Note: the PDK is modified. The flow below ran on IHP SG13G2 with a modified .lib file, in which the cells' delays, pin capacitances and power were randomly rescaled. The results are therefore not those of the original IHP SG13G2. The other PDK files (.lef, .gds, wire RC) are unchanged.

## src/rtl/pmem_stream_loader.sv

```systemverilog
// Rebuilds 12-bit instructions from a framed byte stream and writes them to
// program memory from address 0, flagging done on a verified frame or error on any fault.
module pmem_stream_loader #(
    parameter int PMEM_DEPTH = 10,
    parameter int ADDR_W     = 8,
    parameter int TIMEOUT    = 1000
) (
    input  logic              i_clk,
    input  logic              i_reset_n,
    input  logic              i_start,
    input  logic              i_rx_valid,
    input  logic [7:0]        i_rx_data,
    output logic              o_rx_ready,
    output logic              o_wr_en,
    output logic [ADDR_W-1:0] o_wr_addr,
    output logic [11:0]       o_wr_instr,
    output logic              o_done,
    output logic              o_error,
    output logic [2:0]        o_err_code,
    output logic [ADDR_W-1:0] o_count
);
    localparam int TMO_W = $clog2(TIMEOUT + 1);
    localparam logic [TMO_W-1:0] TMO_MAX = TMO_W'(TIMEOUT);
    localparam logic [7:0]       DEPTH_B = 8'(PMEM_DEPTH);

    typedef enum logic [2:0] {
        S_IDLE, S_COUNT, S_HI, S_LO, S_CHECK, S_DONE, S_ERROR
    } state_t;

    state_t            state;
    logic [7:0]        acc;
    logic [3:0]        hi_nib;
    logic [ADDR_W-1:0] n_words;
    logic [TMO_W-1:0]  tmo_cnt;
    logic              accept;
    logic [ADDR_W-1:0] count_nxt;

    assign accept    = i_rx_valid & o_rx_ready;
    assign count_nxt = o_count + 1'b1;

    always_ff @(posedge i_clk or negedge i_reset_n) begin
        if (!i_reset_n) begin
            state      <= S_IDLE;
            acc        <= '0;
            hi_nib     <= '0;
            n_words    <= '0;
            tmo_cnt    <= '0;
            o_rx_ready <= 1'b0;
            o_wr_en    <= 1'b0;
            o_wr_addr  <= '0;
            o_wr_instr <= '0;
            o_done     <= 1'b0;
            o_error    <= 1'b0;
            o_err_code <= '0;
            o_count    <= '0;
        end else begin
            o_wr_en <= 1'b0;
            case (state)
                S_IDLE, S_DONE, S_ERROR: begin
                    if (i_start) begin
                        state      <= S_COUNT;
                        o_rx_ready <= 1'b1;
                        o_count    <= '0;
                        acc        <= '0;
                        tmo_cnt    <= '0;
                        o_done     <= 1'b0;
                        o_error    <= 1'b0;
                        o_err_code <= '0;
                    end
                end
                default: begin
                    // Timeout wins over a byte arriving on the same cycle.
                    if (tmo_cnt >= TMO_MAX) begin
                        state      <= S_ERROR;
                        o_rx_ready <= 1'b0;
                        o_error    <= 1'b1;
                        o_err_code <= 3'd4;
                    end else if (!accept) begin
                        tmo_cnt <= tmo_cnt + 1'b1;
                    end else begin
                        tmo_cnt <= '0;
                        case (state)
                            S_COUNT: begin
                                if (i_rx_data == 8'd0 || i_rx_data > DEPTH_B) begin
                                    state      <= S_ERROR;
                                    o_rx_ready <= 1'b0;
                                    o_error    <= 1'b1;
                                    o_err_code <= 3'd1;
                                end else begin
                                    n_words <= ADDR_W'(i_rx_data);
                                    acc     <= i_rx_data;
                                    state   <= S_HI;
                                end
                            end
                            S_HI: begin
                                if (i_rx_data[7:4] != 4'd0) begin
                                    state      <= S_ERROR;
                                    o_rx_ready <= 1'b0;
                                    o_error    <= 1'b1;
                                    o_err_code <= 3'd2;
                                end else begin
                                    hi_nib <= i_rx_data[3:0];
                                    acc    <= acc ^ i_rx_data;
                                    state  <= S_LO;
                                end
                            end
                            S_LO: begin
                                acc        <= acc ^ i_rx_data;
                                o_wr_en    <= 1'b1;
                                o_wr_addr  <= o_count;
                                o_wr_instr <= {hi_nib, i_rx_data};
                                o_count    <= count_nxt;
                                state      <= (count_nxt == n_words) ? S_CHECK : S_HI;
                            end
                            default: begin
                                o_rx_ready <= 1'b0;
                                if (i_rx_data == acc) begin
                                    state  <= S_DONE;
                                    o_done <= 1'b1;
                                end else begin
                                    state      <= S_ERROR;
                                    o_error    <= 1'b1;
                                    o_err_code <= 3'd3;
                                end
                            end
                        endcase
                    end
                end
            endcase
        end
    end
endmodule

```

## config.mk

```make
export PLATFORM = ihp-sg13g2
export DESIGN_NAME = pmem_stream_loader
export DESIGN_NICKNAME = d
export VERILOG_FILES = /design/src/rtl/pmem_stream_loader.sv
export SDC_FILE = /design/constraint.sdc
export NUM_CORES = 1
export LEC_CHECK = 0
export BUFFER_PORTS_ARGS = -buffer_cell sg13g2_buf_1
export CORE_ASPECT_RATIO = 0.6
export CORE_UTILIZATION = 58
export DETAILED_ROUTE_END_ITERATION = 12
export GPL_TIMING_DRIVEN = 0
export HOLD_SLACK_MARGIN = 0.02
export LIB_FILES = /design/modified/sg13g2_stdcell_typ_1p20V_25C.lib
export PLACE_DENSITY = 0.82
export SLEW_MARGIN = 20
export SYNTH_ARGS = -nofsm -noshare
export SYNTH_HDL_FRONTEND = slang
export SYNTH_SLANG_ARGS = --single-unit
```

## constraint.sdc

```tcl
create_clock -name i_clk -period 5.2 [get_ports i_clk]
set_clock_uncertainty 0.05 [all_clocks]
set_input_delay 0.26 -clock i_clk [delete_from_list [all_inputs] [get_ports i_clk]]
set_output_delay 0.26 -clock i_clk [all_outputs]
set_load 0.02 [all_outputs]
```

## ihp-sg13g2_excerpts/config.mk

```make
# Some lines of ihp-sg13g2/config.mk
# A value set with ?= is a default, which the design's own settings replace.
export DONT_USE_CELLS += \
sg13g2_lgcp_1 \
sg13g2_sighold \
sg13g2_slgcp_1 \
sg13g2_dfrbp_2
export MIN_ROUTING_LAYER    ?= Metal2
export MAX_ROUTING_LAYER    ?= Metal5
```

## ihp-sg13g2_excerpts/tech.lef

```lef
# Some lines of ihp-sg13g2/lef/sg13g2_tech.lef
LAYER Metal2
  TYPE ROUTING ;
  DIRECTION VERTICAL ;
  PITCH 0.48 ;
  WIDTH 0.20 ;
END Metal2
LAYER Metal3
  TYPE ROUTING ;
  DIRECTION HORIZONTAL ;
  PITCH 0.42 ;
  WIDTH 0.20 ;
END Metal3
LAYER Metal4
  TYPE ROUTING ;
  DIRECTION VERTICAL ;
  PITCH 0.48 ;
  WIDTH 0.20 ;
END Metal4
LAYER Metal5
  TYPE ROUTING ;
  DIRECTION HORIZONTAL ;
  PITCH 0.42 ;
  WIDTH 0.20 ;
END Metal5
# Some lines of ihp-sg13g2/lef/sg13g2_stdcell.lef
SITE CoreSite
  CLASS CORE ;
  SIZE 0.48 BY 3.78 ;
END CoreSite
```

## ihp-sg13g2_excerpts/setRC.tcl

```tcl
# Some lines of ihp-sg13g2/setRC.tcl
# kohm/um and pF/um, for estimates until the routed wires are extracted.
set_layer_rc -layer Metal2 -resistance 2.53519E-03 -capacitance 1.69121E-04
set_layer_rc -layer Metal3 -resistance 1.54329E-03 -capacitance 1.82832E-04
set_layer_rc -layer Metal4 -resistance 6.31424E-04 -capacitance 1.66454E-04
set_layer_rc -layer Metal5 -resistance 6.84051E-04 -capacitance 8.57431E-05
set_wire_rc -signal -resistance 2.07259E-03 -capacitance 1.73072E-04
set_wire_rc -clock -resistance 2.48603E-03 -capacitance 1.44812E-04
```

## ihp-sg13g2_excerpts/modified/cells.lib

```liberty
/* modified .lib (not the original values) */
/* An excerpt, not the whole library; the values are the modified ones that the flow read. Cells:
   for some kinds of gate, the type with the most total area after synthesis. Some cells of the
   worst setup path after synthesis are included. Some of that path's arcs have their delay table,
   with only the index points near the path's slews and loads. Where several tables fit an arc's
   edges, the slowest sets its delay; tables that set no delay on this path are left out. Further
   tables are examples, with their first few index points only. Everything else is left out. */
/* /design/modified/sg13g2_stdcell_typ_1p20V_25C.lib (modified) */
library (sg13g2_stdcell_typ_1p20V_25C) {
  delay_model : table_lookup;
  capacitive_load_unit (1,pf);
  leakage_power_unit : "1pW";
  time_unit : "1ns";
  voltage_unit : "1V";
  nom_voltage : 1.2;
  power_lut_template (POWER_7x7ds1) {
    variable_1 : input_transition_time;
    variable_2 : total_output_net_capacitance;
  }
  lu_table_template (TIMING_DELAY_7x7ds1) {
    variable_1 : input_net_transition;
    variable_2 : total_output_net_capacitance;
  }
  power_lut_template (passive_POWER_7x1ds1) {
    variable_1 : input_transition_time;
  }
  cell (sg13g2_a21o_1) {
    area : 12.7008;
    pin (X) {
      direction : "output";
      function : "((A1*A2)+B1)";
      timing () {
        related_pin : "A1";
        timing_sense : positive_unate;
        timing_type : combinational;
        when : "!B1";
        cell_fall (TIMING_DELAY_7x7ds1) {
          index_1 ("0.0966, 0.174");
          index_2 ("0.001, 0.0234, 0.039");
          values ( \
            "0.203596, 0.311004, 0.370932", \
            "0.237145, 0.347495, 0.407879" \
          );
        }
      }
    }
    pin (A1) {
      direction : "input";
      capacitance : 0.00304369;
    }
    pin (A2) {
      direction : "input";
      capacitance : 0.00314422;
    }
    pin (B1) {
      direction : "input";
      capacitance : 0.00294743;
    }
  }
  cell (sg13g2_a21oi_1) {
    area : 9.072;
    cell_leakage_power : 66.3967;
    pin (Y) {
      direction : "output";
      function : "!((A1*A2)+B1)";
    }
    pin (A1) {
      direction : "input";
      capacitance : 0.00337559;
    }
    pin (A2) {
      direction : "input";
      capacitance : 0.00341543;
    }
    pin (B1) {
      direction : "input";
      capacitance : 0.00322368;
    }
  }
  cell (sg13g2_and2_1) {
    area : 9.072;
    cell_leakage_power : 96.327;
    pin (X) {
      direction : "output";
      function : "(A*B)";
    }
    pin (A) {
      direction : "input";
      capacitance : 0.00358501;
    }
    pin (B) {
      direction : "input";
      capacitance : 0.00357593;
    }
  }
  cell (sg13g2_and3_1) {
    area : 12.7008;
    pin (X) {
      direction : "output";
      function : "(A*B*C)";
      timing () {
        related_pin : "B";
        timing_sense : positive_unate;
        timing_type : combinational;
        cell_rise (TIMING_DELAY_7x7ds1) {
          index_1 ("0.174, 0.3294");
          index_2 ("0.001, 0.0234");
          values ( \
            "0.183067, 0.276491", \
            "0.223832, 0.32099" \
          );
        }
      }
    }
    pin (A) {
      direction : "input";
      capacitance : 0.00357537;
    }
    pin (B) {
      direction : "input";
      capacitance : 0.00354532;
    }
    pin (C) {
      direction : "input";
      capacitance : 0.0035567;
    }
  }
  cell (sg13g2_and4_1) {
    area : 14.5152;
    pin (X) {
      direction : "output";
      function : "(A*B*C*D)";
      timing () {
        related_pin : "D";
        timing_sense : positive_unate;
        timing_type : combinational;
        cell_rise (TIMING_DELAY_7x7ds1) {
          index_1 ("0.0966, 0.174");
          index_2 ("0.001, 0.0234, 0.039");
          values ( \
            "0.201143, 0.301018, 0.355498", \
            "0.225776, 0.326906, 0.381373" \
          );
        }
      }
    }
    pin (A) {
      direction : "input";
      capacitance : 0.00334138;
    }
    pin (B) {
      direction : "input";
      capacitance : 0.00351906;
    }
    pin (C) {
      direction : "input";
      capacitance : 0.00351258;
    }
    pin (D) {
      direction : "input";
      capacitance : 0.0035238;
    }
  }
  cell (sg13g2_buf_1) {
    area : 7.2576;
    cell_leakage_power : 67.2934;
    pin (X) {
      direction : "output";
      function : "A";
      timing () {
        related_pin : "A";
        timing_sense : positive_unate;
        timing_type : combinational;
        cell_rise (TIMING_DELAY_7x7ds1) {
          index_1 ("0.0186, 0.0966");
          index_2 ("0.0234, 0.039");
          values ( \
            "0.155675, 0.214503", \
            "0.201458, 0.260381" \
          );
        }
      }
    }
    pin (A) {
      direction : "input";
      capacitance : 0.00319138;
    }
  }
  cell (sg13g2_dfrbpq_1) {
    area : 48.9888;
    cell_leakage_power : 224.627;
    pin (Q) {
      direction : "output";
      function : "IQ";
      timing () {
        related_pin : "CLK";
        timing_sense : non_unate;
        timing_type : rising_edge;
        cell_rise (TIMING_DELAY_7x7ds1) {
          index_1 ("0.0186, 0.0966");
          index_2 ("0.039, 0.0648");
          values ( \
            "0.376118, 0.478174", \
            "0.43045, 0.531997" \
          );
        }
      }
    }
    pin (CLK) {
      direction : "input";
      capacitance : 0.00368367;
      internal_power () {
        rise_power (passive_POWER_7x1ds1) {
          index_1 ("0.0186, 0.0966");
          values ( \
            "0.0128143, 0.0123662" \
          );
        }
      }
    }
    pin (D) {
      direction : "input";
      capacitance : 0.00188809;
    }
    pin (RESET_B) {
      direction : "input";
      capacitance : 0.00676526;
    }
    ff (IQ,IQN) {
      clear : "RESET_B'";
      clocked_on : "CLK";
      next_state : "D";
    }
  }
  cell (sg13g2_inv_1) {
    area : 5.4432;
    cell_leakage_power : 48.5125;
    pin (Y) {
      direction : "output";
      function : "!(A)";
      timing () {
        related_pin : "A";
        timing_sense : negative_unate;
        timing_type : combinational;
        cell_rise (TIMING_DELAY_7x7ds1) {
          index_1 ("0.0186, 0.0966");
          index_2 ("0.001, 0.0234");
          values ( \
            "0.0232381, 0.0959335", \
            "0.0450117, 0.143938" \
          );
        }
      }
    }
    pin (A) {
      direction : "input";
      capacitance : 0.00381371;
    }
  }
  cell (sg13g2_mux2_1) {
    area : 18.144;
    cell_leakage_power : 214.315;
    pin (X) {
      direction : "output";
      function : "(!S*A0)+(S*A1)";
      timing () {
        related_pin : "A0";
        timing_sense : positive_unate;
        timing_type : combinational;
        cell_rise (TIMING_DELAY_7x7ds1) {
          index_1 ("0.0186, 0.0966");
          index_2 ("0.001, 0.0234");
          values ( \
            "0.0878716, 0.166418", \
            "0.127371, 0.206288" \
          );
        }
      }
      internal_power () {
        related_pin : "S";
        rise_power (POWER_7x7ds1) {
          index_1 ("0.0186, 0.0966, 0.174");
          index_2 ("0.001, 0.0234, 0.039");
          values ( \
            "0.00689835, 0.0071876, 0.0072085", \
            "0.00682893, 0.00710351, 0.0071479", \
            "0.00680521, 0.00702599, 0.00707281" \
          );
        }
      }
    }
    pin (A0) {
      direction : "input";
      capacitance : 0.00261372;
    }
    pin (A1) {
      direction : "input";
      capacitance : 0.00271153;
    }
    pin (S) {
      direction : "input";
      capacitance : 0.00474729;
    }
  }
  cell (sg13g2_nand2_1) {
    area : 7.2576;
    cell_leakage_power : 60.9342;
    pin (Y) {
      direction : "output";
      function : "!(A*B)";
    }
    pin (A) {
      direction : "input";
      capacitance : 0.0034054;
    }
    pin (B) {
      direction : "input";
      capacitance : 0.00351418;
    }
  }
  cell (sg13g2_nand3_1) {
    area : 9.072;
    pin (Y) {
      direction : "output";
      function : "!(A*B*C)";
      timing () {
        related_pin : "C";
        timing_sense : negative_unate;
        timing_type : combinational;
        cell_fall (TIMING_DELAY_7x7ds1) {
          index_1 ("0.0966, 0.174, 0.3294");
          index_2 ("0.001, 0.0234, 0.039");
          values ( \
            "0.138431, 0.373684, 0.529709", \
            "0.166815, 0.417806, 0.575886", \
            "0.205826, 0.493366, 0.660553" \
          );
        }
      }
    }
    pin (A) {
      direction : "input";
      capacitance : 0.00339813;
    }
    pin (B) {
      direction : "input";
      capacitance : 0.0035512;
    }
    pin (C) {
      direction : "input";
      capacitance : 0.00351542;
    }
  }
  cell (sg13g2_nor2_1) {
    area : 7.2576;
    cell_leakage_power : 35.6571;
    pin (Y) {
      direction : "output";
      function : "!(A+B)";
      timing () {
        related_pin : "A";
        timing_sense : negative_unate;
        timing_type : combinational;
        cell_rise (TIMING_DELAY_7x7ds1) {
          index_1 ("0.0186, 0.0966");
          index_2 ("0.001, 0.0234");
          values ( \
            "0.0637608, 0.262834", \
            "0.0997281, 0.310141" \
          );
        }
      }
    }
    pin (A) {
      direction : "input";
      capacitance : 0.00410492;
    }
    pin (B) {
      direction : "input";
      capacitance : 0.00394073;
    }
  }
  cell (sg13g2_o21ai_1) {
    area : 9.072;
    cell_leakage_power : 101.312;
    pin (Y) {
      direction : "output";
      function : "!((A1+A2)*B1)";
      timing () {
        related_pin : "A1";
        timing_sense : negative_unate;
        timing_type : combinational;
        cell_rise (TIMING_DELAY_7x7ds1) {
          index_1 ("0.0186, 0.0966, 0.174");
          index_2 ("0.001, 0.0234");
          values ( \
            "0.0975886, 0.326495", \
            "0.139209, 0.373807", \
            "0.166271, 0.414297" \
          );
        }
      }
      internal_power () {
        related_pin : "B1";
        rise_power (POWER_7x7ds1) {
          index_1 ("0.0186, 0.0966, 0.174");
          index_2 ("0.001, 0.0234, 0.039");
          values ( \
            "0.00153626, 0.00200214, 0.00199522", \
            "0.00139714, 0.00178803, 0.00182338", \
            "0.00153165, 0.00165681, 0.0017805" \
          );
        }
      }
    }
    pin (A1) {
      direction : "input";
      capacitance : 0.00360756;
    }
    pin (A2) {
      direction : "input";
      capacitance : 0.00357444;
    }
    pin (B1) {
      direction : "input";
      capacitance : 0.0034343;
    }
  }
  cell (sg13g2_or4_1) {
    area : 14.5152;
    cell_leakage_power : 100.528;
    pin (X) {
      direction : "output";
      function : "(A+B+C+D)";
      timing () {
        related_pin : "A";
        timing_sense : positive_unate;
        timing_type : combinational;
        cell_rise (TIMING_DELAY_7x7ds1) {
          index_1 ("0.0186, 0.0966, 0.174");
          index_2 ("0.001, 0.0234");
          values ( \
            "0.077007, 0.156398", \
            "0.126118, 0.205335", \
            "0.160055, 0.240679" \
          );
        }
      }
    }
    pin (A) {
      direction : "input";
      capacitance : 0.002769;
    }
    pin (B) {
      direction : "input";
      capacitance : 0.00267195;
    }
    pin (C) {
      direction : "input";
      capacitance : 0.0026369;
    }
    pin (D) {
      direction : "input";
      capacitance : 0.00254905;
    }
  }
  cell (sg13g2_xor2_1) {
    area : 14.5152;
    cell_leakage_power : 125.676;
    pin (X) {
      direction : "output";
      function : "(A^B)";
      timing () {
        related_pin : "A";
        timing_sense : non_unate;
        timing_type : combinational;
        cell_rise (TIMING_DELAY_7x7ds1) {
          index_1 ("0.0186, 0.0966, 0.174");
          index_2 ("0.001, 0.0234");
          values ( \
            "0.0687097, 0.22308", \
            "0.102187, 0.261807", \
            "0.122674, 0.294407" \
          );
        }
      }
    }
    pin (A) {
      direction : "input";
      capacitance : 0.00787102;
    }
    pin (B) {
      direction : "input";
      capacitance : 0.00703579;
    }
  }
}
```

The following results are with the modified .lib, not the original.
=== Word-level counts from Yosys, hierarchy flattened ===
Cells that the tools add are included.

* Add/subtract/negate cells: 2
* Multipliers: 0
* Divide/modulo/power cells: 0
* Order comparisons: 2
* Eq/ne operators: 16
* Shifts and indexed selects: 0
* Muxes and demuxes: 56
* Bitwise operators: 6
* Reductions and logical operators: 21

{| class="wikitable"
|+ Operators with widths
! operator !! count
|-
| $mux 8 || 10
|-
| $mux 3 || 14
|-
| $mux 10 || 4
|-
| $pmux 8 s3 || 1
|-
| $mux 1 || 22
|-
| $reduce_and 5->1 || 4
|-
| $pmux 3 s3 || 2
|-
| $eq 8x8->1 || 2
|-
| $reduce_and 6->1 || 2
|-
| $add 10x1->10 const B || 1
|-
| $ge 10x10->1 const B || 1
|-
| $ne 3x2->1 const B || 3
|-
| $add 8x1->8 const B || 1
|-
| $gt 8x4->1 const B || 1
|-
| $logic_not 8->1 || 1
|-
| $ne 4x3->1 const B || 2
|-
| $reduce_and 4->1 || 2
|-
| $reduce_bool 4->1 || 2
|-
| $xor 8x8->8 || 1
|-
| $eq 3x2->1 const B || 2
|-
| $eq 3x3->1 const B || 2
|-
| $pmux 1 s3 || 2
|-
| $reduce_bool 2->1 || 3
|-
| $reduce_or 3->1 || 2
|-
| other kinds (11) || 16
|}

* Bits in registers: 68
* Bits in latches: 0
* Memory bits (writable): 0
* ROM bits: 0
* Bits of input ports: 12
* Output and inout bits: 35
* Memories kept: 0

=== Logic depth before layout (Yosys ltp) ===
* Depth in word-level cells: 7
* Gate-level depth with buffers: 9
* Gate-level depth less buffers: 7

=== Least setup slack after synthesis ===
Ideal clock, no wire load.

* Kind: register to register
* From: register o_count[0]
* To: register state[1]
* Setup time: 0.179 ns
* Data arrival time: 1.966 ns
* Setup slack: 3.005 ns
* Stages on the path, launching flop included: 8
* Period minus slack after synthesis: 2.195 ns
* Path through: dfrbpq_1 and3_1 and4_1 buf_1 nand4_1 nand3b_1 nand3_1 a21o_1

* Word-level cells in the longest chain between the ends: 7

{| class="wikitable"
|+ Ends and longest elaborated chain
! item !! line !! source
|-
| start, declared || 20 || <nowiki>output logic [ADDR_W-1:0] o_count</nowiki>
|-
| start signal, assigned || 112 || <nowiki>o_count <= count_nxt;</nowiki>
|-
| $add 8x1->8 || 39 || <nowiki>assign count_nxt = o_count + 1'b1;</nowiki>
|-
| $eq 8x8->1 || 113 || <nowiki>state <= (count_nxt == n_words) ? S_CHECK : S_HI;</nowiki>
|-
| $mux 3 || 113 ||
|-
| $pmux 3 s3 || 82 || <nowiki>case (state)</nowiki>
|-
| $mux 3 || 78 || <nowiki>end else if (!accept) begin</nowiki>
|-
| $mux 3 || 73 || <nowiki>if (tmo_cnt >= TMO_MAX) begin</nowiki>
|-
| $mux 3 || 58 || <nowiki>case (state)</nowiki>
|-
| end signal, assigned || 113 ||
|-
| end, declared || 30 || <nowiki>state_t state;</nowiki>
|}

Every way passes these cells. The select of a mux whose other input is x is not followed.
A chain may end at the register's enable or synchronous reset.

=== Worst setup path after layout ===
* From: register tmo_cnt[6]
* To: register o_wr_addr[6]

* Word-level cells in the longest chain between the ends: 3

{| class="wikitable"
|+ Ends and longest elaborated chain
! item !! line !! source
|-
| start, declared || 34 || <nowiki>logic [TMO_W-1:0] tmo_cnt;</nowiki>
|-
| start signal, assigned || 79 || <nowiki>tmo_cnt <= tmo_cnt + 1'b1;</nowiki>
|-
| $ge 10x10->1 || 73 ||
|-
| $not 1->1 (no line) || n/a ||
|-
| $reduce_and 4->1 (no line) || n/a ||
|-
| end signal, assigned || 110 || <nowiki>o_wr_addr <= o_count;</nowiki>
|-
| end, declared || 15 || <nowiki>output logic [ADDR_W-1:0] o_wr_addr,</nowiki>
|}

Every way passes these cells.

=== Cells and area after synthesis, for the excerpt's cell types ===
{| class="wikitable"
|+ Instances and area
! cell type !! count !! area (um2)
|-
| dfrbpq_1 || 68 || 3331.2
|-
| mux2_1 || 28 || 508.0
|-
| o21ai_1 || 54 || 489.9
|-
| xor2_1 || 18 || 261.3
|-
| nor2_1 || 28 || 203.2
|-
| nand2_1 || 24 || 174.2
|-
| nand3_1 || 19 || 172.4
|-
| a21oi_1 || 14 || 127.0
|-
| and2_1 || 11 || 99.8
|-
| inv_1 || 12 || 65.3
|-
| and4_1 || 4 || 58.1
|-
| buf_1 || 8 || 58.1
|-
| a21o_1 || 4 || 50.8
|-
| or4_1 || 2 || 29.0
|-
| and3_1 || 2 || 25.4
|-
| other types (17) || 71 || 780.0
|-
| all cells || 367 || 6433.7
|}

=== Slew, load and delay along the worst setup path after synthesis ===
Ideal clock, no wire load.

* Kind: register to register
* Launch clock arrival: 0.0000 ns

{| class="wikitable"
|+ Arc by arc
! cell type !! arc !! edges !! input transition (ns) !! output load (pF) !! cell delay (ns) !! output arrival (ns)
|-
| dfrbpq_1 || CLK to Q || rise to rise || 0.0000 || 0.0516 || 0.4129 || 0.4129
|-
| and3_1 || B to X || rise to rise || 0.3067 || 0.0223 || 0.3099 || 0.7228
|-
| and4_1 || D to X || rise to rise || 0.1308 || 0.0032 || 0.2220 || 0.9449
|-
| buf_1 || A to X || rise to rise || 0.0547 || 0.0260 || 0.1867 || 1.1316
|-
| nand4_1 || C to Y || rise to fall || 0.1543 || 0.0034 || 0.2309 || 1.3624
|-
| nand3b_1 || C to Y || fall to rise || 0.1948 || 0.0037 || 0.1584 || 1.5209
|-
| nand3_1 || C to Y || rise to fall || 0.1156 || 0.0066 || 0.2048 || 1.7256
|-
| a21o_1 || A1 to X || fall to fall || 0.1716 || 0.0019 || 0.2405 || 1.9662
|}

* Data arrival time: 1.9662 ns
* Data required time: 4.9707 ns
* Setup slack: 3.0045 ns

The following results are with the modified .lib, not the original.
==> results_dict.tcl <==
set metrics [dict create \
    status "complete, but fails checks" \
    violations "fanout limit" \
    yosys_warnings 1 \
    rr_worst_depth 11 \
    tap_cells 0 \
    path_depth 11 \
    ant_nets 0 \
    synth_ff_type "dfrbpq_1" \
    remaining_drc_errors 0 \
    syn_area_um2 6430 \
    numCtsBuffers 17 \
    worst_slack_ps 1880 \
    cts_root_buf "buf_4" \
    clk_latency_ps 550 \
    port_buffers 46 \
    synthDistinctLibCells 32 \
    syn_area_per_cell_um2 17.5 \
    multi_input_area_um2 2880 \
    metal2_length_um 6120 \
    synth.area.mux_share_pct 8.21 \
    wl_per_cell_um 26.4 \
    r2r_slack_ps 1880 \
    dp_slack_ps 1870 \
    p_per_area_nw_per_um2 279 \
    synth_comb_area_leader "simple AND/OR/NAND/NOR gates" \
    path_cells "nand4_1 -> or2_1 -> buf_4 -> buf_1 -> nand4_1 -> buf_2 -> buf_1 -> buf_2 -> buf_1 -> nand2_1 -> o21ai_1" \
    final_cell_mix "buf_1 (83), dfrbpq_1 (68), o21ai_1 (54), mux2_1 (28), nor2_1 (28)" \
    endpoint "o_wr_addr[6]" \
    fin_area_um2 7500 \
    crit_start "tmo_cnt[6]" \
    crit_path_end_kind "register" \
    place_congestion 0.481 \
    route.metal3.wl_um 5680 \
    pin_count 47 \
    dp_hpwl_um 9460 \
    metal4_length_um 729 \
    ir_worst_vdd_v 0.00333 \
    synthSimpleGateAreaFrac_pct 19.5 \
    seq_area_um2 3330 \
    clk_path_buf_depth 2 \
    synth_xor_area_share_pct 4.74 \
    critPathMaxFanout 8 \
    rsz0062_at_grt "false" \
    fin_crit_sh_pct 63.9 \
    fillCellCount 482 \
    ys_seq_elements 68 \
    track_usage_pct 8.88 \
    antenna_found_initial 0 \
    leakage_uw 0.147 \
    core_um2 10700 \
    htreeDepth 4 \
    drt_pass1_iterations 4 \
    antenna_cells 0 \
    post_dp_cell_area_um2 6980 \
    grt_first_pass_wirelength_um 20300 \
    r2r_start "tmo_cnt[6]" \
    setup_viol_count_final 0 \
    routed_wl_um 12600 \
    max-slew-margin-rel_pct 73.5 \
    fin_crit_ps 3320 \
    viasPerCell 6.53 \
    cp_slowest_stage_delay_ps 520 \
    syn_to_final_growth_pct 16.6 \
    max_freq_mhz 301 \
    crit_buf_inv 6 \
    path_clk_slew_ps 60 \
    initial_utilization_pct 59.9 \
    seq_area_frac_synth_pct 51.8 \
    cts_tree "done" \
    drtIter0Drc 169 \
    slew_violations 0 \
    hold_class "input port to register" \
    drv_fanout 1 \
    layout-drive-gt1-share_pct 5.89 \
    nNetsFinal 477 \
    synth-compound-area-share_pct 12.3 \
    vias 3103 \
    fin_cells 475 \
    timing.rr.end "o_wr_addr[6]" \
    hold_violations 0 \
    dp.cells 442 \
    grt_pass1_vias 3154 \
    die_y_um 117 \
    syn_inst 367 \
    drv_cap 0 \
    worst_pin_slew_ps 663 \
    path_delay_family "buffers and inverters" \
    cts.repair.resized 0 \
    clock_sinks 68 \
    tns_ps 0 \
    cp_data_arrival_time_ps 3600 \
    crit_required_ps 5480 \
    worstSetupStartpointType "register" \
    worst_path_max_delay_cell "nand4_1" \
    dieWidth_um 171 \
    cpMostUsedCell "buf_1" \
    layout_commonest_cell "buf_1" \
    criticalPathCategory "register to register" \
    row_count 21 \
    syn_nets 379 \
    dieArea_um2 19900 \
    post-route-util_pct 69.8 \
    gr-total-overflow 0 \
    grt_max_degree 17 \
]
==> synth_stat cells (all sizes together), types with 6 or more instances <==
master | number | area [µm²]
a21oi | 15 | 142
and2 | 11 | 99.8
buf | 16 | 156
dfrbpq | 68 | 3330
inv | 12 | 65.3
mux2 | 29 | 528
nand2 | 24 | 174
nand2b | 16 | 151
nand3 | 19 | 172
nand4 | 7 | 76.2
nor2 | 28 | 203
nor2b | 7 | 63.5
nor3 | 6 | 54.4
o21ai | 54 | 490
xor2 | 18 | 261
==> through the flow <==
stage               hold WS (ps)  power (µW)
finish                      92.7        2090
global route                64.7        2190
CTS                         20.5        2090
detailed placement           355        1650
global placement             348        1600
floorplan                    329        1470
==> where the power goes <==
part / switching [µW] / internal [µW]
clock network: 190 / 257
logic: 353 / 209
registers: 63.9 / 1020
total: 608 / 1490
==> layout make-up <==
cell class                 count  area share, %
timing repair buffer          79           8.13
buffer                        16           2.08
clock buffer                  17           5.22
sequential                    68           44.4
multi-input combinational    271           38.4
inverter                      12          0.871
clock inverter                12          0.871
==> worst register-to-register path, stage by stage (launching register included) <==
cell and delay [ps]:
dfrbpq_1 360, nand4_1 520, or2_1 250, buf_4 120, buf_1 200, nand4_1 250, buf_2 200, buf_1 270
buf_2 240, buf_1 350, nand2_1 190, o21ai_1 100
==> registers in the layout, summed over array words and instances (netlist names), 3 cells and up <==
| signal | count |
|---|---|
| acc | 8 |
| hi_nib | 4 |
| n_words | 8 |
| o_count | 8 |
| o_err_code | 3 |
| o_wr_addr | 8 |
| o_wr_instr | 12 |
| state | 3 |
| tmo_cnt | 10 |
==> worst min-delay path by stage <==
stage            startpoint             to  slack (ps)  depth (start not counted)
2_1_floorplan    n_words[4]     n_words[4]         330                          1
6_report       i_rx_data[0]     n_words[0]          90                          2
3_3_place_gp     n_words[4]     n_words[4]         350                          1
5_1_grt        i_rx_data[0]     n_words[0]          60                          2
3_5_place_dp     n_words[7]     n_words[7]         350                          1
4_1_cts        i_rx_data[4]  o_wr_instr[4]          20                          2
==> layer usage <==
metal,track usage [%],part of all wire [%],up-vias
Metal2,21.6,49,1388
Metal1,-,-,1555
Metal3,14.4,45,154
Metal4,0.249,5.8,6
Metal5,0,0.18,-
==> what timing repair did <==
item	CTS	global route
setup buffers	0	0
hold buffers	2	2
endpoints found under the hold margin	2	2
endpoints found under the setup margin	0	0
==> logic make-up (layout without fill, tap and decap cells) <==
| kind of cell | Yosys count | in the layout |
|---|---|---|
| DFF | 68 | 68 |
| buffers and inverters | 28 | 136 |
| and+or+nand+nor | 139 | 139 |
| xor gates and xnor gates | 21 | 21 |
| muxes | 29 | 29 |
| AOI/OAI and AO/OA | 82 | 82 |
(Power assumes the default switching activity.)
